`config.mk`:
```
export PLATFORM = asap7
export DESIGN_NAME = gap_sequence_detector
export DESIGN_NICKNAME = d
export VERILOG_FILES = /design/src/rtl/seq_det_pkg.sv /design/src/rtl/gap_counter.sv /design/src/rtl/gap_sequence_detector.sv
export SDC_FILE = /design/constraint.sdc
export NUM_CORES = 1
export LEC_CHECK = 0
export ABC_AREA = 1
export BUFFER_PORTS_ARGS = -buffer_cell BUFx2_ASAP7_75t_R
export CELL_PAD_IN_SITES_DETAIL_PLACEMENT = 1
export CELL_PAD_IN_SITES_GLOBAL_PLACEMENT = 2
export CORE_AREA = 1 1 7.4 5.7
export CORNER = BC
export CTS_CLUSTER_SIZE = 30
export DETAILED_ROUTE_END_ITERATION = 10
export DIE_AREA = 0 0 8.4 6.7
export PLACE_DENSITY = 0.94
export SYNTH_ARGS = -nofsm -noshare
export SYNTH_HDL_FRONTEND = slang
export SYNTH_SLANG_ARGS = --single-unit
```
`constraint.sdc`:
```
# times in ps, capacitances in fF
create_clock -name clk -period 320 [get_ports clk]
set_clock_uncertainty 15 [all_clocks]
set_input_delay 64 -clock clk [delete_from_list [all_inputs] [get_ports clk]]
set_output_delay 64 -clock clk [all_outputs]
set_load 2 [all_outputs]
```
`src/rtl/seq_det_pkg.sv`:
```
// Shared definitions for the serial pattern detectors.
// State encoding, default sizing constants and the FSM state type.
package seq_det_pkg;

    // State encoding shared by the serial detectors
    localparam logic [1:0] IDLE  = 2'd0;
    localparam logic [1:0] SEEN1 = 2'd1;
    localparam logic [1:0] COUNT = 2'd2;

    typedef enum logic [1:0] {
        ST_IDLE  = IDLE,
        ST_SEEN1 = SEEN1,
        ST_COUNT = COUNT
    } gsd_state_e;

    // Default sizing
    localparam int GSD_MAX_GAP = 8;
    localparam int GSD_HIT_W   = 8;

endpackage : seq_det_pkg

```
`src/rtl/gap_counter.sv`:
```
// Loadable up-counter with a terminal compare against a run-time limit.
// load has priority over en; eq reflects the registered count.
module gap_counter #(
    parameter int W = 4
) (
    input  logic         clk,
    input  logic         rst,
    input  logic         load,
    input  logic [W-1:0] load_val,
    input  logic         en,
    input  logic [W-1:0] limit,
    output logic [W-1:0] cnt,
    output logic         eq
);

    logic [W-1:0] cnt_q;
    logic [W-1:0] cnt_d;

    // Next count: load wins, otherwise increment when enabled
    always_comb begin
        cnt_d = cnt_q;
        if (load) begin
            cnt_d = load_val;
        end else if (en) begin
            cnt_d = cnt_q + W'(1);
        end
    end

    // Count register
    always_ff @(posedge clk or posedge rst) begin
        if (rst) begin
            cnt_q <= '0;
        end else begin
            cnt_q <= cnt_d;
        end
    end

    assign cnt = cnt_q;
    assign eq  = (cnt_q == limit);

endmodule : gap_counter

```
`src/rtl/gap_sequence_detector.sv`:
```
// Detects "1, exactly G zeros, 1" on a qualified serial input, with
// overlapping matches and a registered one-cycle hit pulse on y.
// G comes from gap_len, clamped to MAX_GAP, and is latched on the first
// zero after a 1 so a pattern in flight is immune to later gap_len changes.
// Optional feature macro: GSD_HIT_COUNT_EN adds a saturating hit_count.
module gap_sequence_detector
    import seq_det_pkg::*;
#(
    parameter int MAX_GAP = GSD_MAX_GAP,
`ifdef GSD_HIT_COUNT_EN
    parameter int HIT_W = GSD_HIT_W,
`endif
    localparam int CNT_W = $clog2(MAX_GAP + 1)
) (
    input  logic             clk,
    input  logic             rst,
    input  logic             in_valid,
    input  logic             j,
    input  logic [CNT_W-1:0] gap_len,
    output logic             busy,
`ifdef GSD_HIT_COUNT_EN
    output logic [HIT_W-1:0] hit_count,
`endif
    output logic             y
);

    gsd_state_e       state_q;
    gsd_state_e       state_d;
    logic [CNT_W-1:0] gap_lat_q;
    logic [CNT_W-1:0] gap_lat_d;
    logic             y_q;
    logic             y_d;

    logic             cnt_load;
    logic             cnt_en;
    logic [CNT_W-1:0] zcnt;
    logic             zcnt_eq;
    logic [CNT_W-1:0] gap_clamped;

    // Requested gap limited to what the counter supports
    always_comb begin
        gap_clamped = gap_len;
        if (gap_len > CNT_W'(MAX_GAP)) begin
            gap_clamped = CNT_W'(MAX_GAP);
        end
    end

    // Zero counter; zcnt never passes gap_lat because COUNT leaves on equality
    gap_counter #(
        .W (CNT_W)
    ) u_gap_counter (
        .clk      (clk),
        .rst      (rst),
        .load     (cnt_load),
        .load_val (CNT_W'(1)),
        .en       (cnt_en),
        .limit    (gap_lat_q),
        .cnt      (zcnt),
        .eq       (zcnt_eq)
    );

    // Next-state, gap latch, counter control and hit decode on valid samples
    always_comb begin
        state_d   = state_q;
        gap_lat_d = gap_lat_q;
        y_d       = 1'b0;
        cnt_load  = 1'b0;
        cnt_en    = 1'b0;
        if (in_valid) begin
            case (state_q)
                ST_IDLE: begin
                    if (j) begin
                        state_d = ST_SEEN1;
                    end
                end
                ST_SEEN1: begin
                    if (j) begin
                        // Adjacent ones are a zero-length gap
                        y_d = (gap_len == '0);
                    end else begin
                        gap_lat_d = gap_clamped;
                        if (gap_clamped == '0) begin
                            state_d = ST_IDLE;
                        end else begin
                            state_d  = ST_COUNT;
                            cnt_load = 1'b1;
                        end
                    end
                end
                ST_COUNT: begin
                    if (j) begin
                        // Closing 1 also opens the next pattern
                        state_d = ST_SEEN1;
                        y_d     = zcnt_eq;
                    end else if (zcnt_eq) begin
                        state_d = ST_IDLE;
                    end else begin
                        cnt_en = 1'b1;
                    end
                end
                default: begin
                    state_d = ST_IDLE;
                end
            endcase
        end
    end

    // FSM, gap latch and hit pulse registers
    always_ff @(posedge clk or posedge rst) begin
        if (rst) begin
            state_q   <= ST_IDLE;
            gap_lat_q <= '0;
            y_q       <= 1'b0;
        end else begin
            state_q   <= state_d;
            gap_lat_q <= gap_lat_d;
            y_q       <= y_d;
        end
    end

    assign busy = (state_q != ST_IDLE);
    assign y    = y_q;

`ifdef GSD_HIT_COUNT_EN
    logic [HIT_W-1:0] hit_count_q;
    logic [HIT_W-1:0] hit_count_d;

    // Saturating count of hits, advanced together with the y pulse
    always_comb begin
        hit_count_d = hit_count_q;
        if (y_d && (hit_count_q != {HIT_W{1'b1}})) begin
            hit_count_d = hit_count_q + HIT_W'(1);
        end
    end

    // Hit counter register, cleared only by reset
    always_ff @(posedge clk or posedge rst) begin
        if (rst) begin
            hit_count_q <= '0;
        end else begin
            hit_count_q <= hit_count_d;
        end
    end

    assign hit_count = hit_count_q;
`endif

endmodule : gap_sequence_detector

```
; After elaboration in Yosys (flattened, before gate mapping)
; Index checks and enable logic that the tools add are counted.
[op_classes]
addsub = 1
multipliers = 0
div_mod_pow = 0
order_cmp = 1
eq_ne = 6
n_shift = 0
muxes = 21
n_bitwise = 1
n_reduce_logical = 7
[op_table]
columns = cell, count
row1 = 2-to-1 mux 4 bit, 3
row2 = 2-to-1 mux 1 bit, 11
row3 = 2-to-1 mux 2 bit, 5
row4 = logical NOT 4 bit, 2
row5 = case mux 2 bit (3 select lines), 1
row6 = adder 4 x 1 -> 4 bit (second input constant), 1
row7 = equality test 4 bit, 1
row8 = > comparator 4 bit (second input constant), 1
row9 = != test 2 bit (second input constant), 2
row10 = AND reduction 4 bit, 1
row11 = nonzero test 2 bit, 2
row12 = != test 3 bit (second input constant), 1
row13 = AND reduction 3 bit, 1
row14 = equality test 2 x 1 -> 1 bit (second input constant), 1
row15 = equality test 2 bit (second input constant), 1
row16 = logical NOT 2 bit, 1
row17 = case mux 1 bit (2 select lines), 1
row18 = NOT 1 bit, 1
[totals]
reg_bits = 11
latch_bits = 0
ramBits = 0
mem_bits_ro = 0
in_bits = 8
out_inout_bits = 2
elab_cells = 41
n_memories = 0

; Longest topological paths before layout
; Gate-level depths: netlist of the first run.
[logic_depth]
ltp_word = 8
depth_mapped = 7
depth_no_buf = 7

; Cells and area by module
; Synthesis of the first run repeated with hierarchy kept, for this count alone.
[hier_totals]
cells_unflattened = 99
hier_area_um2 = 12.816
[modules_own_cells]
columns = module, instances, cells_per_inst, area_each_um2, seq_area_each_um2
row1 = gap_sequence_detector, 1, 62, 7.640, 2.654
row2 = gap_counter, 1, 37, 5.176, 1.516

; Worst setup path before layout of the first run
; OpenSTA, ideal clock, no wires.
[synth_path]
path_kind = input-to-reg
start = in j
end = reg u_gap_counter.cnt_q[1], in the netlist u_gap_counter.cnt[1]
setup_ps = 15.2
arrival_ps = 142.7
required_time_ps = 289.8
path_slack_ps = 147.1
stages = 6
n_path_buf = 0
path_cell_list = INVx1 AND3x1 INVx2 AOI21x1 NAND2x2 AOI21x1
[synth_between]
elab_chain_len = 4
word_cells_on_any_way = 8
classes_between = mux: 7 / reduce/logical: 1
[synth_lines]
columns = element, line
row1 = from (decl), gap_sequence_detector.sv:18  ; input logic j,
row2 = 2-to-1 mux 1 bit (on tied branches), "gap_sequence_detector.sv:77, gap_sequence_detector.sv:91"
row3 = 2-to-1 mux 1 bit, gap_sequence_detector.sv:70  ; case (state_q)
row4 = 2-to-1 mux 1 bit, gap_sequence_detector.sv:69  ; if (in_valid) begin
row5 = 2-to-1 mux 4 bit or nonzero test 2 bit (tied branches), -
row6 = to (signal assigned), gap_counter.sv:34  ; cnt_q <= cnt_d;
row7 = to (decl), gap_counter.sv:16  ; logic [W-1:0] cnt_q;
; Several ways; a longest one is shown, not always the timed one.
; A chain may end at the register's enable or synchronous reset.

; Worst setup path after layout of the first run
[layout_path]
start = reg state_q[1]
end = out busy
[layout_between]
elab_chain_len = 1
[layout_lines]
columns = element, line
row1 = from (decl), gap_sequence_detector.sv:27  ; gsd_state_e state_q;
row2 = from (signal assigned), gap_sequence_detector.sv:115  ; state_q <= state_d;
row3 = nonzero test 2 bit, gap_sequence_detector.sv:121  ; assign busy = (state_q != ST_IDLE);
row4 = to (decl), gap_sequence_detector.sv:20  ; output logic busy,
; No other way between the ends.

==> results of run 1 <==
==> state kept, by name (all words and copies together), names as in the netlist <==
name,flops
gap_lat_q,4
state_q,2
u_gap_counter.cnt,4
y,1
==> cell families (layout without fill, tap and decap cells) <==
group / after synthesis / in the layout / synth area share, %
compound gates: 18 / 18 / 18.9
simple gates: 26 / 26 / 23.1
xor+xnor: 9 / 9 / 12.8
buf+inv: 17 / 30 / 7.65
other cells: 1 / 11 / 0.389
flops: 11 / 11 / 37.1
==> cells in the mapped netlist <==
cell type     n
INVx1        12
DFFASRHQNx1  11
NOR2x1        9
OAI21x1       7
NAND2x1       6
AOI21x1       5
XOR2x2        5
AND3x1        4
XNOR2x2       4
AO22x1        3
INVx2         3
NAND2x2       2
AND2x2        1
AND2x4        1
AO21x1        1
AOI22x1       1
INVx3         1
INVx4         1
NAND3x1       1
NOR2x2        1
OA21x2        1
OR4x1         1
TIEHIx1       1
==> power breakdown <==
group          switching (µW)  leakage (µW)  total [µW]  internal (µW)
combinational            79.4       0.00531         160           80.7
sequential               31.1       0.00121         104           73.4
clock                    17.9      0.000174        34.4           16.6
total                     128       0.00670         299            171
==> placed cells by master, fill, tap and decap left out <==
| cell type | n |
|---|---|
| AND2x4 | 1 |
| XNOR2x2 | 4 |
| AND2x2 | 1 |
| NAND2x2 | 2 |
| OR4x1 | 1 |
| NOR2x2 | 1 |
| AOI21x1 | 5 |
| OA21x2 | 1 |
| DFFASRHQNx1 | 11 |
| AO21x1 | 1 |
| INVx4 | 1 |
| BUFx2 | 13 |
| OAI21x1 | 7 |
| NAND3x1 | 1 |
| INVx2 | 3 |
| INVx1 | 12 |
| NAND2x1 | 6 |
| AND3x1 | 4 |
| TIEHIx1 | 11 |
| XOR2x2 | 5 |
| NOR2x1 | 9 |
| AO22x1 | 3 |
| INVx3 | 1 |
| AOI22x1 | 1 |
==> routing by layer <==
| layer | up-vias | track usage (%) |
|---|---|---|
| M6 | 0 | 0 |
| M4 | 6 | 2.95 |
| M2 | 415 | 10.2 |
| M7 | - | 0 |
| M5 | 0 | 1.31 |
| M3 | 17 | 10.2 |
| M1 | 291 | - |
==> cell type report <==
class | instances | share of cell area (%)
sequential | 11 | 30.6
tap | 34 | 7.28
clock buffer | 4 | 2.14
multi-input combinational | 53 | 45.3
timing repair buffer | 9 | 4.82
inverter | 17 | 6.32
tie | 11 | 3.53
==> stage by stage <==
step | instance area, µm² | worst slack (ps)
final | 13.6 | 113
after global routing | 13.6 | 111
after CTS | 13.6 | 113
after detailed placement | 13.3 | 121
after global placement | 13.3 | 122
after floorplan | 11.7 | 147
==> path summary, 6_finish.rpt <==
check                                            end  slack (ps)
worst min register to register          gap_lat_q[3]          33
max in group asynchronous       u_gap_counter.cnt[3]         244
worst max register to register  u_gap_counter.cnt[1]         137
min in group asynchronous                          y          33
worst max-delay path                            busy         113
worst min-delay path                    gap_lat_q[2]          32
==> results.cfg, run 1 <==
[layout]
multi_input_comb_area_um2 = 6.17
drive_above_1_share_pct = 31.4
final_nets = 114
nFillCells = 198
seq_area_um2 = 4.17
utilization_pct = 46.6
area_growth_pct = 21.1
antenna_cells = 0
layout.cells.non_filler = 139

[power]
powerDensity_nw_per_um2 = 22000
ir_worst_vdd_mv = 2.92
totalPowerFinal_uw = 299
p_leak_uw = 0.00670

[clocking]
cts.htree.levels = 1
clk_path_buf_depth = 2
path_clk_slew_ps = 16
cts_hold_buf = 0
tritoncts = built
postCtsSetupRepairBufs = 0
numCtsBuffers = 3
post_cts_resized = 0
clkLatencyLatePin_ps = 30
clock_sinks = 11
cts_root_buf = BUFx2

[flow_run]
max_cap_violations = 0

[die]
ios = 10
design.die.area_um2 = 56.3
chipHeight_um = 6.70
die_x_um = 8.40
core_area_um2 = 29.2
rows = 17
start_util_pct = 38.4

[yosys]
synth.cell_area_um2 = 11.2
synth_area_leader_cell = DFFASRHQNx1
syn_area_per_cell_um2 = 0.137
yosysSeqAreaShare_pct = 37.1
synthCells = 82
ys_top_cells_by_area = DFFASRHQNx1 (37%), OAI21x1 (7.3%), XOR2x2 (7.1%)
synth_cell_types = 23
synth-seq-cells = 11
yosysWarningCount = 1
synth_top_area_share_pct = 37.1

[route]
drcViolationCount = 0
antenna_left = 0
dr_wl_m4_um = 12
dr.pass1.iters = 2
top_layer_used = M5
post_drt_wl_per_cell_um = 1.42
vias = 729
wl_m3_um = 96
drtIter0Drc = 5
viasPerCell = 5.24
wl_um = 198
wl_m2_um = 84

[critical_path]
critPathLaunch = state_q[1]
startpoint_type = register
slowest_delay_ps = 57
critPathBufInv = 1
critical_path.endpoint_type = primary output
cp_slowest_cell = DFFASRHQNx1
cp_top_family = flip-flops
rr_startpoint = u_gap_counter.cnt[0]
crit_chain = NAND2x1 -> BUFx2
required_ps = 241
crit_fanout = 3
worstRegToRegCells = 5
path_depth = 2
critPathKind = register to primary output
worstPathArrival_ps = 128

[min_path]
hold_class = input port to register
min_path_cells = 2
hold_start = gap_len[2]

[outcome]
status = finished clean

[placement]
dp_hpwl_um = 164
dp_cells = 135
port_buffers = 9
routabilityCongestion = 0.488

[timing]
period_needed_ps = 207
maxSlewHeadroom_pct = 77.1
final.setup.tns_ps = 0
whs_ps = 31.8
fmax_mhz = 4840
slew_viol_final = 0
finalHoldViolations = 0
finalSetupViolCount = 0
period_share_pct = 64.5
tightest_slew_ps = 73.3
rsz0062_at_grt = no

[grt]
grt_start_max_net_pins = 12
grt_pass1_wl_um = 340
grt_overflow = 0
global_route.usage.total_pct = 5.02
grt_pass1_vias = 772
(Power assumes the default switching activity.)
==> run 2, diff against run 1 <==
--- a/config.mk
+++ b/config.mk
@@ -9,12 +9,12 @@
 export BUFFER_PORTS_ARGS = -buffer_cell BUFx2_ASAP7_75t_R
 export CELL_PAD_IN_SITES_DETAIL_PLACEMENT = 1
 export CELL_PAD_IN_SITES_GLOBAL_PLACEMENT = 2
-export CORE_AREA = 1 1 7.4 5.7
+export CORE_AREA = 1 1 8 6.2
 export CORNER = BC
 export CTS_CLUSTER_SIZE = 30
 export DETAILED_ROUTE_END_ITERATION = 10
-export DIE_AREA = 0 0 8.4 6.7
-export PLACE_DENSITY = 0.94
+export DIE_AREA = 0 0 9 7.2
+export PLACE_DENSITY = 0.84
 export SYNTH_ARGS = -nofsm -noshare
 export SYNTH_HDL_FRONTEND = slang
 export SYNTH_SLANG_ARGS = --single-unit
==> constraint.sdc (replaced) <==
# times in ps, capacitances in fF
create_clock -name clk -period 181 [get_ports clk]
set_clock_uncertainty 15 [all_clocks]
set_input_delay 36.2 -clock clk [delete_from_list [all_inputs] [get_ports clk]]
set_output_delay 36.2 -clock clk [all_outputs]
set_load 2 [all_outputs]
==> run 2 against run 1 <==
  * Flip-flop and latch count is the same
  * Worst hold slack got worse by 28 ps
  * Total power rose by 91%
  * First-iteration DRC count shrank 20%
  * Global-route usage down 0.34 points
  * Combinational power grew 120%
  * Largest cell class unchanged
==> results.cfg, run 2 (synthesis results as in run 1) <==
[layout]
final_cell_mix = BUFx2 (13), INVx1 (12), DFFASRHQNx1 (11), TIEHIx1 (11)
final_nets = 123
area_growth_pct = 28.8
antenna_cells = 0
utilization_pct = 42.8
drive_above_1_share_pct = 37.7
final_common_cell = BUFx2
nFillCells = 230

[outcome]
status = finished clean

[critical_path]
required_ps = 130
crit_chain = NAND2x1 -> BUFx2
critical_path.endpoint_type = primary output
critPathBufInv = 1
cp_slowest_cell = DFFASRHQNx1
critPathKind = register to primary output
worstPathArrival_ps = 125
crit_fanout = 5
startpoint_type = register
cp_top_family = flip-flops
slowest_delay_ps = 57

[die]
die_x_um = 9
chipHeight_um = 7.20
rows = 18
design.die.area_um2 = 64.8
start_util_pct = 33.2
core_area_um2 = 33.9
ios = 10

[placement]
port_buffers = 9
pre_cts_ws_ps = 9.81
dp_hpwl_um = 181
routabilityCongestion = 0.499

[power]
p_leak_uw = 0.00759
ir_worst_vdd_mv = 6.34
powerDensity_nw_per_um2 = 39400
totalPowerFinal_uw = 571

[clocking]
numCtsBuffers = 3
cts.htree.levels = 1
tritoncts = built
clock_sinks = 11
path_clk_slew_ps = 15
clkLatencyLatePin_ps = 30
cts_root_buf = BUFx2
clk_path_buf_depth = 2

[grt]
grt_overflow = 0
grt_pass1_wl_um = 357
grt_pass1_vias = 783
grt_start_max_net_pins = 12
global_route.usage.total_pct = 4.68

[route]
top_layer_used = M5
dr.pass1.iters = 3
wl_m3_um = 104
drcViolationCount = 0
wl_um = 222
viasPerCell = 5.09
drtIter0Drc = 4
dr_wl_m4_um = 16
vias = 764
wl_m2_um = 95
post_drt_wl_per_cell_um = 1.48
antenna_left = 0

[timing]
maxSlewHeadroom_pct = 76.8
whs_ps = 3.95
final.setup.tns_ps = 0
fmax_mhz = 5690
finalSetupViolCount = 0
period_share_pct = 97.1
finalHoldViolations = 0
slew_viol_final = 0
rsz0062_at_grt = no
period_needed_ps = 176
tightest_slew_ps = 74.3
setup_ws_ps = 5.19

[min_path]
hold_class = input port to register

[flow_run]
max_cap_violations = 0
-- run 2: area by class of cell --
class / count / area (µm²) / share of cell area (%)
Tap cell: 36 / 1.05 / 7.25
Timing Repair Buffer: 18 / 1.44 / 9.97
Inverter: 17 / 0.860 / 5.94
Multi-Input combinational cell: 53 / 6.18 / 42.7
Clock buffer: 4 / 0.292 / 2.01
Sequential cell: 11 / 4.17 / 28.8
Tie cell: 11 / 0.481 / 3.32
-- run 2: through the flow --
step           cell area [µm²]  cells
3_3_place_gp              14.1    145
3_5_place_dp              14.1    145
2_1_floorplan             11.7     92
4_1_cts                   14.5    150
6_report                  14.5    150
5_1_grt                   14.5    150
-- run 2: metal layers --
layer	track usage, %	vias up
M6	0	0
M2	9.77	421
M1	-	309
M5	1.80	0
M7	0	-
M3	9.36	29
M4	2.02	5
-- run 2: worst register-to-register path, stage delays in order (launching register included) --
cell         delay [ps]
DFFASRHQNx1          44
BUFx3                18
INVx4                 7
AND3x2               24
INVx2                 6
AOI21x1              26
NAND2x2              13
AOI21x1              10
-- run 2: power breakdown --
| part | leakage (µW) | internal (µW) | total [µW] | switching [µW] |
|---|---|---|---|---|
| logic | 0.00621 | 177 | 348 | 171 |
| registers | 0.00121 | 130 | 162 | 32.8 |
| clock network | 0.000174 | 29.3 | 60.4 | 31.1 |
-- run 2: final timing paths --
path / from / endpoint / slack (ps) / cells past startpoint
setup / recovery: state_q[0] / busy / 5 / 2
hold / removal: gap_len[2] / gap_lat_q[2] / 4 / 2
setup reg to reg: state_q[1] / u_gap_counter.cnt[1] / 6 / 7
hold reg to reg: u_gap_counter.cnt[3] / u_gap_counter.cnt[3] / 39 / 2
max in group asynchronous: rst / u_gap_counter.cnt[1] / 132 / 2
min in group asynchronous: rst / state_q[0] / 6 / 2
-- run 2: timing repair --
| item | in CTS | in global routing |
|---|---|---|
| resized for setup | 0 | 1 |
| setup buffers | 1 | 0 |
| hold buffers | 0 | 0 |
| setup endpoints to repair | 1 | 2 |
==> run 3, diff against run 2 <==
--- a/config.mk
+++ b/config.mk
@@ -9,12 +9,12 @@
 export BUFFER_PORTS_ARGS = -buffer_cell BUFx2_ASAP7_75t_R
 export CELL_PAD_IN_SITES_DETAIL_PLACEMENT = 1
 export CELL_PAD_IN_SITES_GLOBAL_PLACEMENT = 2
-export CORE_AREA = 1 1 8 6.2
+export CORE_AREA = 1.5 1.5 8.5 6.7
 export CORNER = BC
 export CTS_CLUSTER_SIZE = 30
 export DETAILED_ROUTE_END_ITERATION = 10
-export DIE_AREA = 0 0 9 7.2
-export PLACE_DENSITY = 0.84
+export DIE_AREA = 0 0 10 8.2
+export PLACE_DENSITY_LB_ADDON = 0.1
 export SYNTH_ARGS = -nofsm -noshare
 export SYNTH_HDL_FRONTEND = slang
 export SYNTH_SLANG_ARGS = --single-unit
==> run 3 against run 2 <==
  * Via count increased by 3.3%
  * Core utilization increased by 1.3 points
  * Sequential power decreased by 5%
  * Count of clock-buffer cells in the layout unchanged
  * Final area increased by 3.0%
  * Fmax increased by 0.74%
  * Critical path depth increased by 5
  * Cell count increased by 3.3%
  * Sequential share of layout area decreased by 0.84 points
  * First-iteration DRC count increased to 4.3 times the previous value
==> results.cfg, run 3 (synthesis results as in run 1) <==
[outcome]
status = finished clean

[route]
drtIter0Drc = 17
vias = 789
antenna_left = 0
wl_um = 212
dr.pass1.iters = 2
post_drt_wl_per_cell_um = 1.37
viasPerCell = 5.09
drcViolationCount = 0

[min_path]
hold_class = input port to register
hold_start = gap_len[1]

[timing]
maxSlewHeadroom_pct = 77.6
finalHoldViolations = 0
final.setup.tns_ps = 0
rsz0062_at_grt = no
period_share_pct = 96.4
period_needed_ps = 175
slew_viol_final = 0
tightest_slew_ps = 71.5
fmax_mhz = 5730
finalSetupViolCount = 0

[critical_path]
crit_top_cell = AOI21x1
r2r-end = u_gap_counter.cnt[0]
crit_chain = BUFx3 -> INVx4 -> AND3x2 -> INVx2 -> AOI21x1 -> AOI21x1 -> OAI21x1
required_ps = 182
cp_top_family = compound AO/OA/AOI/OAI gates
endpoint = u_gap_counter.cnt[0]
r2r_slack_ps = 6
cp_slowest_cell = DFFASRHQNx1
slowest_delay_ps = 44
worstPathArrival_ps = 176
critPathBufInv = 3
worstRegToRegCells = 7
critPathLaunch = state_q[1]
startpoint_type = register
critical_path.endpoint_type = register
crit_fanout = 5
path_depth = 7
critPathKind = register to register
rr_startpoint = state_q[1]

[layout]
final_common_cell = BUFx3
fin_area_um2 = 14.9
utilization_pct = 44.1
drive_above_1_share_pct = 40.3
layout.cells.non_filler = 155
antenna_cells = 0
final_cell_mix = BUFx3 (14), BUFx2 (13), INVx1 (12), DFFASRHQNx1 (11), TIEHIx1 (11)
area_growth_pct = 32.7
nFillCells = 234
final_nets = 128

[clocking]
tritoncts = built
cts_hold_buf = 0
path_clk_slew_ps = 15
clock_sinks = 11
cts_root_buf = BUFx2
cts.htree.levels = 1
numCtsBuffers = 3
clkLatencyLatePin_ps = 30
clk_path_buf_depth = 2

[grt]
grt_start_max_net_pins = 12
grt_pass1_wl_um = 353
grt_pass1_vias = 806
global_route.usage.total_pct = 3.44
grt_overflow = 0

[power]
netSwitchingPower_uw = 240
p_leak_uw = 0.00802
pwr-share-clk_pct = 10.0
sw_frac_of_total_pct = 40.1
combPwrFrac_pct = 64.3
p_int_uw = 359
powerDensity_nw_per_um2 = 40100
power_frac_seq_pct = 25.7
ir_worst_vdd_mv = 6.87

[flow_run]
max_cap_violations = 0

[placement]
place_area_um2 = 14.3
dp_cells = 148
routabilityCongestion = 0.470
dp_hpwl_um = 179
port_buffers = 9

[die]
die_x_um = 10
rows = 18
core_area_um2 = 33.9
start_util_pct = 33.2
design.die.area_um2 = 82.0
ios = 10
chipHeight_um = 8.20
run 3: how the worst min path moves through the flow:
| stage | slack, ps | to | cells after the start |
|---|---|---|---|
| floorplan | 21 | gap_lat_q[0] | 1 |
| global placement | 36 | gap_lat_q[1] | 2 |
| detailed placement | 36 | gap_lat_q[1] | 2 |
| CTS | 2 | gap_lat_q[1] | 2 |
| global route | 2 | gap_lat_q[1] | 2 |
| finish | 3 | gap_lat_q[1] | 2 |
run 3: what timing repair did:
item,CTS,global route
pin swaps,0,1
setup buffers,2,1
gates resized for setup,0,1
endpoints found under the hold margin,0,0
endpoints found under the setup margin,1,4
run 3: cell type report:
cell class	count	area [µm²]	share of cell area [%]
Clock buffer	4	0.292	1.96
Inverter	17	0.860	5.77
Multi-Input combinational cell	53	6.18	41.4
Sequential cell	11	4.17	28.0
Tap cell	36	1.05	7.04
Tie cell	11	0.481	3.23
Timing Repair Buffer	23	1.88	12.6
run 3: per-layer routing:
layer | up-vias | GRT usage [%] | wire [µm]
M1 | 319 | - | -
M2 | 433 | 7.81 | 92
M3 | 25 | 5.99 | 97
M4 | 12 | 1.63 | 9
M5 | 0 | 1.50 | 12
M6 | 0 | 0 | 0
M7 | - | 0 | 0
run 3: power by group through the flow:
stage | combinational, µW | clock [µW] | sequential, µW
global placement | 363 | 0 | 160
floorplan | 256 | 0 | 180
finish | 385 | 60.0 | 154
detailed placement | 364 | 0 | 161
CTS | 378 | 62.4 | 156
global route | 401 | 64.6 | 157
run 3: metrics by stage:
stage	hold slack [ps]	setup slack, ps	power, µW
after global placement	36.1	13.7	523
after detailed placement	36.1	12.3	524
final	3.19	6.48	598
after CTS	1.97	0.119	597
after global routing	1.64	1.32	622
after floorplan	20.8	11.6	435
